File: src/rtl/bram_fifo_ctrl.sv
// rtl/bram_fifo_ctrl.sv - FIFO controller over a 1-cycle-latency BRAM with a 2-entry output buffer
module bram_fifo_ctrl #(
  parameter int width     = 4,
  parameter int depth     = 1024,
  parameter int addrWidth = $clog2(depth)
) (
  input  logic                   CLK,
  input  logic                   nRST,
  input  logic                   enq__ENA,
  input  logic [width-1:0]       enq_v,
  output logic                   enq__RDY,
  input  logic                   deq__ENA,
  output logic                   deq__RDY,
  output logic [width-1:0]       first,
  output logic                   first__RDY,
  output logic [addrWidth+1:0]   count,
  output logic                   bram_write__ENA,
  output logic [addrWidth-1:0]   bram_write_addr,
  output logic [width-1:0]       bram_write_data,
  output logic                   bram_read__ENA,
  output logic [addrWidth-1:0]   bram_read_addr,
  input  logic [width-1:0]       bram_dataOut,
  input  logic                   bram_dataOut__RDY
);

  localparam logic [addrWidth:0] full_level = (addrWidth+1)'(depth);

  // Pointers carry one extra bit so full and empty are distinguishable.
  logic [addrWidth:0] wr_ptr;
  logic [addrWidth:0] rd_ptr;
  logic [addrWidth:0] bcnt;
  logic               primed;
  logic               inflight;
  logic [1:0]         out_cnt;
  logic [1:0]         cnt_after_pop;
  logic [width-1:0]   slot0;
  logic [width-1:0]   slot1;
  logic [2:0]         occ_next;
  logic               enq_fire;
  logic               deq_fire;
  logic               rd_issue;
  logic               capture;

  assign bcnt       = wr_ptr - rd_ptr;
  assign enq__RDY   = primed && (bcnt != full_level);
  assign deq__RDY   = (out_cnt != 2'd0);
  assign first__RDY = (out_cnt != 2'd0);
  assign first      = slot0;

  // Strobes that arrive while not ready are dropped rather than corrupting state.
  assign enq_fire = enq__ENA && enq__RDY;
  assign deq_fire = deq__ENA && deq__RDY;

  // Issue a read only if the returning word is guaranteed a free output slot.
  assign occ_next = {1'b0, out_cnt} + {2'b00, inflight} - {2'b00, deq_fire};
  assign rd_issue = (bcnt != '0) && (occ_next < 3'd2);

  // Only accept returning data for a read this controller issued since reset.
  assign capture       = bram_dataOut__RDY && inflight;
  assign cnt_after_pop = out_cnt - {1'b0, deq_fire};

  assign bram_write__ENA = enq_fire;
  assign bram_write_addr = wr_ptr[addrWidth-1:0];
  assign bram_write_data = enq_v;
  assign bram_read__ENA  = rd_issue;
  assign bram_read_addr  = rd_ptr[addrWidth-1:0];

  assign count = {1'b0, bcnt} + {{(addrWidth+1){1'b0}}, inflight} + {{addrWidth{1'b0}}, out_cnt};

  // Pointer, in-flight and priming state.
  always_ff @(posedge CLK) begin
    if (!nRST) begin
      wr_ptr   <= '0;
      rd_ptr   <= '0;
      inflight <= 1'b0;
      primed   <= 1'b0;
    end else begin
      if (enq_fire) wr_ptr <= wr_ptr + 1'b1;
      if (rd_issue) rd_ptr <= rd_ptr + 1'b1;
      inflight <= rd_issue;
      primed   <= 1'b1;
    end
  end

  // Output buffer: pop the head first, then append the captured word behind what remains.
  always_ff @(posedge CLK) begin
    if (!nRST) begin
      out_cnt <= 2'd0;
      slot0   <= '0;
      slot1   <= '0;
    end else begin
      if (deq_fire) slot0 <= slot1;
      if (capture) begin
        if (cnt_after_pop == 2'd0) slot0 <= bram_dataOut;
        else                       slot1 <= bram_dataOut;
      end
      out_cnt <= cnt_after_pop + {1'b0, capture};
    end
  end

  // Flag protocol violations by the datapath.
  assert property (@(posedge CLK) disable iff (!nRST) enq__ENA |-> enq__RDY);
  assert property (@(posedge CLK) disable iff (!nRST) deq__ENA |-> deq__RDY);

endmodule

File: config.mk
export PLATFORM = asap7
export DESIGN_NAME = bram_fifo_ctrl
export DESIGN_NICKNAME = d
export VERILOG_FILES = /design/src/rtl/bram_fifo_ctrl.sv
export SDC_FILE = /design/constraint.sdc
export NUM_CORES = 1
export LEC_CHECK = 0
export BUFFER_PORTS_ARGS = -buffer_cell BUFx2_ASAP7_75t_R
export CORE_UTILIZATION = 53
export CORNER = TC
export CTS_BUF_LIST = BUFx4_ASAP7_75t_R
export CTS_CLUSTER_DIAMETER = 15
export DETAILED_ROUTE_END_ITERATION = 12
export GPL_TIMING_DRIVEN = 0
export PLACE_DENSITY = 0.88
export SETUP_SLACK_MARGIN = 5.0
export SLEW_MARGIN = 15
export SYNTH_ARGS = -nofsm -noshare
export SYNTH_HDL_FRONTEND = slang
export SYNTH_SLANG_ARGS = --single-unit
File: constraint.sdc
# times in ps, capacitances in fF
create_clock -name CLK -period 425 [get_ports CLK]
set_clock_uncertainty 5 [all_clocks]
set_input_delay 42.5 -clock CLK [delete_from_list [all_inputs] [get_ports CLK]]
set_output_delay 42.5 -clock CLK [all_outputs]
set_load 1 [all_outputs]
==> results of run 1 <==
layer usage:
layer | wire length [µm] | vias to the layer above | part of all wire, %
M1 | - | 1329 | -
M2 | 293 | 1804 | 35
M3 | 450 | 200 | 53
M4 | 75 | 35 | 8.8
M5 | 30 | 0 | 3.5
M6 | 0 | 0 | 0
M7 | 0 | - | 0
where the power goes:
part | total (W) | internal (W) | switching, W | leakage, nW
sequential | 0.000102 | 0.0000990 | 0.00000288 | 7.67
combinational | 0.000128 | 0.0000745 | 0.0000537 | 50.4
clock | 0.0000572 | 0.0000236 | 0.0000336 | 0.801
Yosys cell counts, types with 2 or more instances:
cell	n
AOI211x1	7
AOI221x1	2
NOR3x1	4
AO211x2	3
INVx1	28
OA211x2	21
INVx2	8
AND2x2	26
BUFx12f	2
MAJx2	2
AND4x1	8
OR3x1	21
AO22x1	2
AND3x1	19
XOR2x2	9
OR4x2	2
BUFx2	31
AO21x1	12
OAI21x1	13
OR2x2	7
XNOR2x1	5
NOR2x1	7
AOI21x1	4
BUFx6f	7
NAND2x1	22
FAx1	3
OA21x2	4
DFFHQNx1	34
XNOR2x2	13
AO31x2	2
OR4x1	5
registers in the layout, indices dropped and copies added, names as in the netlist:
signal,count
slot1,4
primed,1
wr_ptr,11
first,4
inflight,1
out_cnt,2
rd_ptr,11
layout make-up:
cell class	count	area share, %
multi-input combinational	233	52.3
sequential	34	18.6
tap	64	3.48
clock buffer	5	0.952
timing repair buffer	80	13.6
inverter	38	3.67
clock inverter	3	0.381
buffer	40	6.99
worst max-delay path, stage by stage (launching register included):
cell and delay [ps]:
DFFHQNx2 68, INVx2 14, AND2x4 20, FAx1 27, BUFx3 30, MAJx2 29
OA211x2 34, OR3x1 34, BUFx3 21, AND2x4 19, AND3x4 25, NAND2x2 12
BUFx3 19, XOR2x2 25, BUFx3 18
what timing repair did:
action,CTS,global route
setup endpoints to repair,35,34
pin swaps,20,26
endpoints found under the hold margin,1,0
cloned,0,1
setup buffers,19,7
resized for setup,35,16
hold buffers,1,0
logic make-up (layout without fill, tap and decap cells):
kind of cell	after synthesis	after routing	synth area share [%]
simple gates	125	125	27.7
compound gates	76	76	23.2
fa+ha+maj	5	5	2.04
xor+xnor	27	27	10.3
buf+inv	79	166	13.6
flops	34	34	23.2
stage by stage:
stage | cell area (µm²) | power [W] | instances | utilization, %
detailed placement | 48.7 | 0.000211 | 463 | 63.2
global placement | 48.7 | 0.000210 | 463 | 63.2
global route | 53.6 | 0.000295 | 497 | 69.7
CTS | 52.5 | 0.000283 | 491 | 68.2
finish | 53.6 | 0.000287 | 497 | 69.7
floorplan | 43.0 | 0.000188 | 346 | -
path summary, 6_finish.rpt:
path / startpoint / to / slack (ps) / cells after the start
setup / recovery: rd_ptr[0]$_SDFFE_PN0P_ / count[9] / -75 / 14
hold / removal: nRST / primed$_DFF_P_ / 10 / 2
setup reg to reg: rd_ptr[0]$_SDFFE_PN0P_ / rd_ptr[9]$_SDFFE_PN0P_ / -50 / 16
hold reg to reg: wr_ptr[2]$_SDFFE_PN0P_ / wr_ptr[2]$_SDFFE_PN0P_ / 65 / 2
==> impl_metrics.yaml, run 1 <==
yosys:
  async_reset_ff_share_pct: 0
  synth.yosys.seq_area_share_pct: 23.2
  synth_cells: 346
  synth_seq_cells: 34
  syn_avg_cell_area_um2: 0.124
  synth_top_area_share_pct: 23.2
  syn_area_um2: 42.8
  syn_nets: 362
  yosys.area.top_type: "DFFHQNx1"
  ys.flop_type: "DFFHQNx1"
  ys.warnings.count: 1
  synth.area.top_cells: "DFFHQNx1 23%, OA211x2 5.7%, AND2x2 5.3%"
  yosysUniqueCellTypes: 44
run:
  timing.max_cap.violations: 0
route:
  drt-initial-drc-count: 88
  detail-route-antenna-nets: 0
  detail_route.wl_per_cell_um: 1.71
  drt-pass1-iter-count: 4
  drc: 0
  vias: 3368
  vias_per_cell: 6.78
  drt-total-wl_um: 849
placed_design:
  port_buffers: 53
  gp_congestion: 0.550
  dpl.hpwl_um: 629
  post-place-ws_ps: -62.4
sta:
  slew_headroom_pct: 78.0
  finalWorstSetupSlack_ps: -74.9
  worst_pin_slew_ps: 70.5
  hold_slack_ps: 9.53
  final_hold_viol_count: 0
  finalMaxSlewViolations: 0
  timing.fmax_mhz: 2000
  layout_min_cycle_time_ps: 500
  period_share_pct: 118
  finalSetupTns_ps: -1265
  setup_viol: 32
  rsz0062_at_grt: "true"
critical_path:
  setup.worst_path.class: "flop to primary output"
  crit_arrival_ps: 452
  worst-path-max-fanout: 3
  end_kind: "primary output"
  worstSetupStartpointType: "flop"
  cp.required_ps: 378
cells_and_area:
  regArea_um2: 9.96
  multi_input_area_um2: 28.1
  nets: 448
  drive_gt1_share_pct: 56.8
  final_cell_mix: "74 x BUFx2, 31 x DFFHQNx1, 28 x BUFx3, 26 x INVx1, 22 x AND2x2"
  fill_cells: 356
  diodes: 0
  layout_commonest_cell: "BUFx2"
  area_growth_pct: 25.3
grt:
  grt_use_total_pct: 8.28
  grt_pass1_wl_mm: 1.33
  gr-usage-m2_pct: 16.5
  grt_max_degree: 12
  grt_busiest_layer: "M3"
  use_m3_pct: 18.3
  grt_pass1_vias: 3162
  gr-usage-m4_pct: 2.18
  grt-ovfl-total: 0
cts:
  path_clk_slew_ps: 23
  root_buffer: "BUFx4"
  cts_buffer_depth: 2
  htreeDepth: 2
  cts_tree: "built"
  clock_sinks: 34
  clk_latency_ps: 56
  cts_buffers: 5
die:
  die_area_um2: 121
  die_x_um: 11.0
  core_um2: 77.0
  fp.dieH_um: 11.0
  placementRows: 32
  ios: 58
  start_util_pct: 55.6
run_status:
  status: "finished with violations"
  violations: "setup timing"
worst_hold_path:
  hold_class: "input port to flop"
pwr:
  powerDensity_nw_per_um2: 5360
  power.leakage_nw: 58.9
  peakVddDrop_uv: 1650
Note: power is estimated with default switching activity, not from simulation.
==> run 2, diff against run 1 <==
--- a/config.mk
+++ b/config.mk
@@ -11,7 +11,6 @@
 export CTS_BUF_LIST = BUFx4_ASAP7_75t_R
 export CTS_CLUSTER_DIAMETER = 15
 export DETAILED_ROUTE_END_ITERATION = 12
-export GPL_TIMING_DRIVEN = 0
 export PLACE_DENSITY = 0.88
 export SETUP_SLACK_MARGIN = 5.0
 export SLEW_MARGIN = 15
==> run 2 against run 1 <==
The flow still finishes with violations (setup timing). Worst hold slack better by 5.4 ps. Cell area is 4.1% lower. First-iteration DRC count is 25% lower. Clock-buffer cell count stayed put. Critical path depth is 2 lower. Via count is 3.6% lower. Die area stayed put. Critical endpoint is now count[10]. Setup slack better by 9.8 ps. Fmax is 2.0% higher.
==> impl_metrics.yaml, run 2 (synthesized netlist as in run 1, its figures left out) <==
run_status:
  status: "finished with violations"
  violations: "setup timing"
cts:
  cts_buffer_depth: 2
  cts_buffers: 5
  root_buffer: "BUFx4"
  postCtsHoldBufs: 0
  htreeDepth: 2
  clk_latency_ps: 55
  cts_tree: "built"
  path_clk_slew_ps: 21
  clock_sinks: 34
critical_path:
  path_cells: "INVx1, AND2x2, FAx1, INVx1, FAx1, AND2x4, AND4x1, AND3x1, NAND2x1, NOR2x1, XNOR2x2, BUFx3"
  end_kind: "primary output"
  worstSetupStartpointType: "flop"
  cpMaxStageDelayCell: "DFFHQNx1"
  worst-path-max-fanout: 3
  rrSetupSlack_ps: -44
  cp.required_ps: 378
  crit_arrival_ps: 443
  worst_path_largest_cell_delay_ps: 55
  setup.worst_path.class: "flop to primary output"
route:
  drc: 0
  detail_route.wl_per_cell_um: 1.74
  vias_per_cell: 6.77
  detail-route-antenna-nets: 0
  drt-pass1-iter-count: 4
  vias: 3248
  drt-initial-drc-count: 66
  route.m3.wl_um: 445
  drt-total-wl_um: 834
  wl_m2_um: 290
  wl_m4_um: 66
placed_design:
  placed_area_um2: 48.1
  port_buffers: 49
  dpl.hpwl_um: 640
  gp_congestion: 0.552
pwr:
  peakVddDrop_uv: 2150
  pwr-share-clk_pct: 19.7
  power.internal_w: 0.000196
  power.leakage_nw: 55.8
  p_sw_share_pct: 31.0
  combPwrFrac_pct: 44.5
  pwr-share-seq_pct: 35.9
  powerDensity_nw_per_um2: 5510
  p_sw_w: 0.0000878
worst_hold_path:
  hold_class: "input port to flop"
die:
  die_x_um: 11.0
  die_area_um2: 121
  placementRows: 32
  ios: 58
  core_um2: 77.0
  start_util_pct: 55.6
  fp.dieH_um: 11.0
cells_and_area:
  top_regs: "rd_ptr x11, wr_ptr x11"
  drive_gt1_share_pct: 52.9
  layout_commonest_cell: "BUFx3"
  diodes: 0
  fill_cells: 366
  final_cell_mix: "56 x BUFx3, 37 x BUFx2, 34 x DFFHQNx1, 28 x INVx1, 25 x AND2x2"
  post-route-cell-area_um2: 51.4
  area_growth_pct: 20.1
  nets: 431
sta:
  setup_viol: 32
  finalMaxSlewViolations: 0
  finalWorstSetupSlack_ps: -65.1
  period_share_pct: 115
  layout_min_cycle_time_ps: 490
  finalSetupTns_ps: -1069
  rsz0062_at_grt: "true"
  timing.fmax_mhz: 2040
  worst_pin_slew_ps: 112
  slew_headroom_pct: 64.9
  final_hold_viol_count: 0
grt:
  grt_pass1_vias: 3035
  grt-ovfl-total: 0
  grt_pass1_wl_mm: 1.33
  grt_use_total_pct: 8.23
  grt_max_degree: 36
run:
  timing.max_cap.violations: 0
==> run 2: cell count changes in the layout (fill, tap and decap cells not counted), moves of 2 or more <==
cell      change
BUFx12f       -2
NOR2x2        -2
AND2x4        -3
BUFx6f        -6
BUFx2        -37
INVx1         +2
NOR2x1        +2
DFFHQNx1      +3
DFFHQNx2      -3
BUFx3        +28
AND2x2        +3
==> run 2: through the flow <==
| stage | instances | hold slack (ps) | util [%] | total power [W] | setup slack, ps |
|---|---|---|---|---|---|
| final | 480 | 14.9 | 66.8 | 0.000283 | -65.1 |
| after global routing | 480 | 12.6 | 66.8 | 0.000292 | -81.8 |
| after CTS | 474 | 14.3 | 65.9 | 0.000282 | -63.3 |
| after detailed placement | 459 | 66.4 | 62.5 | 0.000221 | -16.9 |
| after global placement | 459 | 65.3 | 62.5 | 0.000220 | -11.3 |
| after floorplan | 346 | 26.9 | - | 0.000188 | -21.1 |
==> run 2: cell type report <==
type	count	area [µm²]	area share (%)
multi-input combinational	233	27.6	53.7
inverter	38	1.94	3.77
clock buffer	5	0.510	0.993
tap	64	1.87	3.63
sequential	34	9.91	19.3
timing repair buffer	103	9.40	18.3
clock inverter	3	0.175	0.340
==> run 2: worst paths after layout <==
path | endpoint | startpoint | depth (start not counted)
hold reg to reg | wr_ptr[10]$_SDFFE_PN0P_ | wr_ptr[10]$_SDFFE_PN0P_ | 2
setup reg to reg | rd_ptr[8]$_SDFFE_PN0P_ | rd_ptr[0]$_SDFFE_PN0P_ | 15
setup / recovery | count[10] | rd_ptr[0]$_SDFFE_PN0P_ | 12
hold / removal | slot1[2]$_SDFFE_PN0P_ | bram_dataOut[2] | 2
==> run 2: per-layer routing <==
metal  vias up  part of all wire, %  global-route usage (%)
M7           -                    0                       0
M4          40                  7.9                    1.78
M5           2                  3.7                    2.57
M2        1737                   35                    16.9
M3         176                   53                    18.3
M1        1293                    -                       -
M6           0                    0                  0.0527
==> run 2: power groups by stage <==
stage / Clock [W] / Sequential [W] / Combinational, W
2_1_floorplan: 0 / 0.000106 / 0.0000817
3_3_place_gp: 0 / 0.000105 / 0.000114
3_5_place_dp: 0 / 0.000106 / 0.000116
4_1_cts: 0.0000556 / 0.000102 / 0.000124
5_1_grt: 0.0000586 / 0.000102 / 0.000132
6_report: 0.0000558 / 0.000102 / 0.000126
==> run 2: repair_timing <==
| item | CTS | global route |
|---|---|---|
| endpoints found under the setup margin | 26 | 34 |
| resized for setup | 28 | 7 |
| hold endpoints to repair | 0 | 0 |
| pin swaps | 13 | 5 |
| setup buffers | 7 | 8 |
==> run 2: critical path, delay by kind of cell (launching register included) <==
family / cells / cell delay (ps)
XOR/XNOR: 1 / 36
adder cells (fa/ha/maj): 2 / 94
buffers and inverters: 3 / 55
flip-flops: 1 / 55
AND/OR/NAND/NOR: 6 / 147
==> run 3, diff against run 2 <==
--- a/config.mk
+++ b/config.mk
@@ -11,7 +11,7 @@
 export CTS_BUF_LIST = BUFx4_ASAP7_75t_R
 export CTS_CLUSTER_DIAMETER = 15
 export DETAILED_ROUTE_END_ITERATION = 12
-export PLACE_DENSITY = 0.88
+export PLACE_DENSITY = 0.91
 export SETUP_SLACK_MARGIN = 5.0
 export SLEW_MARGIN = 15
 export SYNTH_ARGS = -nofsm -noshare
==> run 3 against run 2 <==
Routed wire length decreased by 0.60%. Clock power shrank 8.4%. The flow still finishes with violations (setup timing). Sequential power about the same. Critical path type unchanged. Critical endpoint unchanged.
==> impl_metrics.yaml, run 3 (synthesized netlist as in run 1, its figures left out) <==
grt:
  grt_pass1_vias: 2992
  gr-usage-m2_pct: 16.5
  gr-usage-m4_pct: 2.21
  grt_pass1_wl_mm: 1.28
  grt-ovfl-total: 0
  grt_busiest_layer: "M3"
  grt_max_degree: 36
  grt_use_total_pct: 7.93
  use_m3_pct: 17.1
route:
  detail-route-antenna-nets: 0
  drt-initial-drc-count: 44
  drt-total-wl_um: 829
  vias_per_cell: 6.75
  drc: 0
  vias: 3221
  detail_route.wl_per_cell_um: 1.74
  drt-pass1-iter-count: 4
sta:
  rsz0062_at_grt: "true"
  timing.fmax_mhz: 2050
  hold_slack_ps: 15.3
  period_share_pct: 115
  finalWorstSetupSlack_ps: -64.0
  layout_min_cycle_time_ps: 489
  final_hold_viol_count: 0
  setup_viol: 30
  worst_pin_slew_ps: 121
  finalMaxSlewViolations: 0
  slew_headroom_pct: 62.3
cells_and_area:
  drive_gt1_share_pct: 53.0
  top_regs: "rd_ptr x11, wr_ptr x11"
  fin_util_pct: 67.3
  area_growth_pct: 21.0
  layout_commonest_cell: "BUFx3"
  fill_cells: 346
  nets: 430
  post-route-cell-area_um2: 51.8
  diodes: 0
  final_cell_mix: "47 x BUFx3, 37 x BUFx2, 34 x DFFHQNx1, 28 x INVx1, 25 x AND2x2"
critical_path:
  path_cells: "INVx1, AND2x2, FAx1, XNOR2x2, XNOR2x2, AND2x2, AND4x1, AND3x1, NAND2x1, NOR2x1, XNOR2x2, BUFx3"
  timing.critical_path.buf_inv: 2
  worstSetupStartpointType: "flop"
  cp.required_ps: 378
  worst-path-max-fanout: 3
  end_kind: "primary output"
  worst_path_largest_cell_delay_ps: 57
  crit_arrival_ps: 441
  cpMaxStageDelayCell: "DFFHQNx1"
  critPathTopFamily: "simple AND/OR/NAND/NOR gates"
  crit_top_cell: "XNOR2x2"
  setup.worst_path.class: "flop to primary output"
cts:
  cts_buffers: 5
  root_buffer: "BUFx4"
  path_clk_slew_ps: 20
  clock_sinks: 34
  cts_tree: "built"
  postCtsHoldBufs: 0
  cts_buffer_depth: 2
  clk_latency_ps: 54
  htreeDepth: 2
die:
  placementRows: 32
  core_um2: 77.0
  ios: 58
  die_x_um: 11.0
  fp.dieH_um: 11.0
  start_util_pct: 55.6
  die_area_um2: 121
pwr:
  combPwrFrac_pct: 44.5
  pwr-share-seq_pct: 37.0
  power.leakage_nw: 57.4
  p_sw_w: 0.0000834
  powerDensity_nw_per_um2: 5320
  peakVddDrop_uv: 1740
  p_sw_share_pct: 30.2
  pwr-share-clk_pct: 18.5
  power.internal_w: 0.000192
run:
  timing.max_cap.violations: 0
placed_design:
  gp_congestion: 0.561
  dpl.hpwl_um: 636
  port_buffers: 49
  placed_area_um2: 47.8
run_status:
  violations: "setup timing"
  status: "finished with violations"
worst_hold_path:
  hold_class: "input port to flop"
-- run 3: power by group through the flow --
| stage | clock network [W] | registers (W) | logic [W] |
|---|---|---|---|
| 4_1_cts | 0.0000515 | 0.000102 | 0.000120 |
| 2_1_floorplan | 0 | 0.000106 | 0.0000817 |
| 3_5_place_dp | 0 | 0.000106 | 0.000111 |
| 6_report | 0.0000511 | 0.000102 | 0.000123 |
| 5_1_grt | 0.0000539 | 0.000102 | 0.000128 |
| 3_3_place_gp | 0 | 0.000105 | 0.000110 |
-- run 3: through the flow --
step	setup WS, ps	std cells	setup TNS (ps)	total power [W]
6_report	-64.0	477	-757	0.000276
5_1_grt	-83.6	477	-1249	0.000284
4_1_cts	-64.9	468	-499	0.000273
3_5_place_dp	-18.9	456	-121	0.000217
3_3_place_gp	-11.0	456	-39.5	0.000215
2_1_floorplan	-21.1	346	-232	0.000188
-- run 3: repair_timing --
action                                 4_1_cts  5_1_grt
endpoints found under the hold margin        0        0
setup buffers                                6       13
setup endpoints to repair                   23       34
pin swaps                                   14       16
gates resized for setup                     32       21
gates cloned                                 0        1
-- run 3: path summary, 6_finish.rpt --
check	slack, ps	depth (start not counted)	endpoint	from
worst max-delay path	-64	12	count[10]	rd_ptr[0]$_SDFFE_PN0P_
worst min-delay path	15	2	slot1[0]$_SDFFE_PN0P_	bram_dataOut[0]
worst max register to register	-35	16	rd_ptr[4]$_SDFFE_PN0P_	rd_ptr[0]$_SDFFE_PN0P_
worst min register to register	68	2	wr_ptr[10]$_SDFFE_PN0P_	wr_ptr[10]$_SDFFE_PN0P_
-- run 3: area by class of cell --
cell class / count / area (µm²) / share of cell area, %
Sequential cell: 34 / 9.91 / 19.1
Inverter: 38 / 1.94 / 3.74
Clock buffer: 5 / 0.510 / 0.985
Timing Repair Buffer: 102 / 9.78 / 18.9
Clock inverter: 1 / 0.0583 / 0.113
Multi-Input combinational cell: 233 / 27.7 / 53.5
Tap cell: 64 / 1.87 / 3.60
-- run 3: metal layers --
layer  wire [µm]  part of all wire (%)  vias to the layer above
M7             0                     0                        -
M6             0                     0                        0
M5            24                   2.9                        2
M4            84                    10                       35
M3           436                    53                      209
M2           284                    34                     1686
M1             -                     -                     1289
